--- src/rtl/decoder_3to8_reg_if.sv ---
// Select-side bus of the registered decoder: binary code and enables in,
// one-cold decode and its valid flag out.
interface decoder_3to8_reg_if #(
  parameter int SEL_W = 3
);
  logic [SEL_W-1:0]      iData;
  logic [1:0]            iEna;
  logic [(2**SEL_W)-1:0] oData;
  logic                  oValid;

  modport master (
    output iData,
    output iEna,
    input  oData,
    input  oValid
  );

  modport slave (
    input  iData,
    input  iEna,
    output oData,
    output oValid
  );
endinterface

--- src/rtl/decoder_3to8_reg.sv ---
// Registered 3-to-8 decoder with 74x138-style dual enable (G1 high, G2 low)
// and active-low one-cold output; one clock of latency.
module decoder_3to8_reg #(
  parameter int                    SEL_W   = 3,
  parameter logic [(2**SEL_W)-1:0] RST_VAL = '1
) (
  input logic                iClk,
  input logic                iRst_n,
  decoder_3to8_reg_if.slave  bus
);
  localparam int OUT_W = 2**SEL_W;

  logic [OUT_W-1:0] nxtData;
  logic             nxtValid;

  // Decode the select code; a case on the enable pair lets a known disabling
  // bit win over X/Z on the other enable bit or on the select code.
  always_comb begin
    nxtData  = RST_VAL;
    nxtValid = 1'b0;
    case (bus.iEna)
      2'b10: begin
        nxtValid = 1'b1;
        for (int unsigned k = 0; k < OUT_W; k++) begin
          nxtData[k] = (bus.iData != SEL_W'(k));
        end
      end
      default: begin
        nxtData  = RST_VAL;
        nxtValid = 1'b0;
      end
    endcase
  end

  // Output register; reset forces the all-deasserted state immediately.
  always_ff @(posedge iClk or negedge iRst_n) begin
    if (!iRst_n) begin
      bus.oData  <= RST_VAL;
      bus.oValid <= 1'b0;
    end else begin
      bus.oData  <= nxtData;
      bus.oValid <= nxtValid;
    end
  end
endmodule

--- src/flat_wrapper.sv ---
// flat-port wrapper written by rule: the top's interface ports become plain ports
module decoder_3to8_reg_flat 
#(
  parameter int                    SEL_W   = 3,
  parameter logic [(2**SEL_W)-1:0] RST_VAL = '1
)
  (iClk, iRst_n, bus_iData, bus_iEna, bus_oData, bus_oValid);
  decoder_3to8_reg_if #(.SEL_W(SEL_W)) bus_i ();
  input logic iClk;
  input logic iRst_n;
  input wire logic [$bits(bus_i.iData)-1:0] bus_iData;
  input wire logic [$bits(bus_i.iEna)-1:0] bus_iEna;
  output wire logic [$bits(bus_i.oData)-1:0] bus_oData;
  output wire logic [$bits(bus_i.oValid)-1:0] bus_oValid;
  assign bus_i.iData = bus_iData;
  assign bus_i.iEna = bus_iEna;
  assign bus_oData = bus_i.oData;
  assign bus_oValid = bus_i.oValid;
  decoder_3to8_reg #(.SEL_W(SEL_W), .RST_VAL(RST_VAL)) u_core (.iClk(iClk), .iRst_n(iRst_n), .bus(bus_i));
endmodule
--- config.mk ---
export PLATFORM = asap7
export DESIGN_NAME = decoder_3to8_reg_flat
export DESIGN_NICKNAME = d
export VERILOG_FILES = /design/src/rtl/decoder_3to8_reg_if.sv /design/src/rtl/decoder_3to8_reg.sv /design/src/flat_wrapper.sv
export SDC_FILE = /design/constraint.sdc
export NUM_CORES = 1
export LEC_CHECK = 0
export CORE_AREA = 1.2 1.2 5.3 5.5
export CORNER = TC
export CTS_CLUSTER_SIZE = 12
export DETAILED_ROUTE_END_ITERATION = 7
export DIE_AREA = 0 0 6.5 6.7
export DONT_BUFFER_PORTS = 1
export PLACE_DENSITY = 0.5
export SYNTH_ARGS = -nofsm -noshare
export SYNTH_HDL_FRONTEND = slang
export SYNTH_SLANG_ARGS = --single-unit
--- constraint.sdc ---
# times in ps, capacitances in fF
create_clock -name iClk -period 140 [get_ports iClk]
set_clock_uncertainty 15 [all_clocks]
set_input_delay 7 -clock iClk [delete_from_list [all_inputs] [get_ports iClk]]
set_output_delay 7 -clock iClk [all_outputs]
set_load 10 [all_outputs]
### Word level (Yosys, flattened, before mapping)

Cells that the tools add are included.

| storage, ports and cells | value |
|---|---|
| register bits | 9 |
| output and inout port bits | 9 |
| logic and storage cells | 13 |

| operators by class | value |
|---|---|
| equality and inequality tests | 8 |
| multiplexer cells | 2 |
| reductions and logical operators | 1 |

Operators with widths:

| cell | number |
|---|---|
| inequality test 3 bit (second input constant) | 4 |
| two-way mux 8 bit | 1 |
| inequality test 3 x 2 -> 1 bit (second input constant) | 2 |
| inequality test 3 x 1 -> 1 bit (second input constant) | 1 |
| nonzero test 3 bit | 1 |
| equality test 2 bit (second input constant) | 1 |
| two-way mux 1 bit | 1 |

### Depth between registers and ports, before layout

| depth | value |
|---|---|
| word-level depth | 2 |
| gate-level depth with buffers | 2 |
| gate-level depth less buffers | 2 |

### Least setup slack after synthesis

No wires, ideal clock.

| timing path | value |
|---|---|
| kind | register to output |
| start point | reg, netlist name u_core.bus.oData[0] |
| end point | out bus_oData[0] |
| arrival | 99.0 ps |
| required time | 118.0 ps |
| setup slack | 19.0 ps |
| cell stages (with the launch flop) | 2 |
| path through | DFFASRHQNx1 -> INVx1 |

RTL lines:

| element | line | text |
|---|---|---|
| end: declaration | flat_wrapper.sv:13 | `output wire logic [$bits(bus_i.oData)-1:0] bus_oData;` |

No word-level cell between the ends.

### Worst setup path in the final report

| timing path | value |
|---|---|
| start point | reg, netlist name u_core.bus.oData[7] |
| end point | out bus_oData[7] |

No word-level cell between the ends.

==> metrics <==
status complete, but fails checks; violated checks negative setup slack; initial core utilization 32.09%; critical path required time 118 ps; # setup viols final 9; Worst Tran Pin Value 50.63 ps; crit end category output port; top cell type's share of synthesized area 64.82%; Leakage Power 8.545 nW; post-route setup TNS -130.4 ps; Peak VDD IR 0.003745 V; Tot GR Track Use 3.649%; relative slew slack 84.18%; DRT Wirelength 104 um; Yosys top cell by area DFFASRHQNx1; vias in the first global route 476; DRC 0; Hold Path Class in2reg; Mean Syn Cell Area 0.1548 um2; Pwr Total 0.1488 mW; fin area 9.550 um2; drt pass-1 iters 3; drt wl/cell 0.9811 um; setup fix buffers added after clock tree synthesis 0; Setup WS post-layout -15.36 ps; pin count of the biggest net entering global routing 10; crit path time final 155.4 ps; max_cap viols 0; clock tree buffer depth 2; Cell Area, Synth 5.263 um2; Layout Area Growth over Synthesis 81.45%; yosys warns 1; dpl hpwl 75.40 um; # fillers 94; RSZ-0062 raised after global routing true; die height 6.700 um; die area 43.55 um2; post-synth cell types 9; Post-Synthesis Cells 34; Peak Freq 6.437 GHz; layout cell share with drive strength beyond 1 47.37%; global route total overflow 0; Setup crit start kind register; Routability Congestion 0.4514; peak fanout along the critical path 1; Post-CTS Resized 0; Area contributors post-synth DFFASRHQNx1 65%, OR5x1 13%, INVx1 10%; post-route ant nets 0; # IOs 16; Yosys reg bits 9; htree depth 1; Via density 4.142; clock root cell BUFx2; DR vias 439; Clock transition at path regs 17 ps; multi-input logic area 1.079 um2; global-route wire length before repair 197 um; nets@finish 84; post-synthesis sequential area ratio 64.82%; period utilization 111.0%; Rows 15; Core Area 16.40 um2; First DRT Iteration DRCs 5; Power Density 15580 mW/mm2; CTS tree done; register area 3.412 um2; Die Width 6.500 um; Crit path arrival time 133 ps; ANT cells 0; Final Max Tran Viols 0; input/output buffers 0; Final Hold Vio Count 0; Inserted Clock Buffers 3; crit path kind reg2out; Num Clock Sinks 9; Cell Area, Placed 7.655 um2
## cells by family (layout without fill, tap and decap cells)
logic type | after synthesis | count (layout) | synth area share (%)
flip-flops | 9 | 9 | 64.82
buffers and inverters | 14 | 48 | 13.85
other | 1 | 9 | 0.8310
AND/OR/NAND/NOR | 10 | 10 | 20.50
## synthesized netlist by cell type
cell type	instances
NOR2x1	1
INVx2	1
INVx1	12
OR5x1	6
DFFASRHQNx1	9
NAND2x1	1
BUFx6f	1
OR4x1	2
TIEHIx1	1
## critical path, cell delays in order (launching register included)
cell         delay [ps]
DFFASRHQNx1          56
INVx1                15
BUFx6f               24
## area by class of cell
| type | count | share of cell area, % |
|---|---|---|
| Sequential cell | 9 | 35.73 |
| Timing Repair Buffer | 31 | 30.53 |
| Multi-Input combinational cell | 10 | 11.30 |
| Tap cell | 30 | 9.160 |
| Inverter | 13 | 6.107 |
| Tie cell | 9 | 4.122 |
| Clock buffer | 4 | 3.053 |
## path summary, 6_finish.rpt
path / depth (start not counted) / endpoint / startpoint
max: 2 / bus_oData[7] / u_core.bus.oData[7]
min: 4 / u_core.bus.oValid / bus_iEna[0]
max in group asynchronous: 5 / u_core.bus.oData[2] / iRst_n
min in group asynchronous: 5 / u_core.bus.oValid / iRst_n
## cell usage in the layout (no fill, tap or decap)
cell type / synthesis / final
BUFx6f: 1 / 9
DFFASRHQNx1: 9 / 9
OR5x1: 6 / 6
INVx2: 1 / 1
NAND2x1: 1 / 1
OR4x1: 2 / 2
NOR2x1: 1 / 1
INVx1: 12 / 12
TIEHIx1: 1 / 9
BUFx2: 0 / 26
## state kept, by name (all words and copies together) (netlist names)
name,count
u_core.bus.oData,8
u_core.bus.oValid,1
## routing by layer
layer | share of wire, % | track usage, % | routed length [um]
M7 | 0 | 0 | 0
M6 | 0 | 0 | 0
M5 | 4.8 | 2.778 | 5
M4 | 13 | 2.037 | 13
M3 | 56 | 8.232 | 58
M2 | 26 | 4.939 | 27
## stage by stage
step	setup slack [ps]	utilization [%]	hold slack (ps)	cells
detailed placement	27.71	46.67	-33.84	80
finish	-15.36	58.22	7.100	106
global route	-22.26	58.22	6.805	106
CTS	-16.61	58.22	5.930	106
floorplan	19.01	-	-34.67	42
global placement	28.89	46.67	-33.68	80
## power breakdown
part	switching (mW)	internal, mW	total [mW]
clock network	0.0244	0.0288	0.0532
registers	0.000419	0.0660	0.0665
logic	0.0173	0.0119	0.0292
total	0.0421	0.107	0.149
## timing repair
item	in CTS	in global routing
endpoints found under the hold margin	18	0
endpoints found under the setup margin	9	9
hold buffers	22	0
Power figures use the tool's default switching activity.
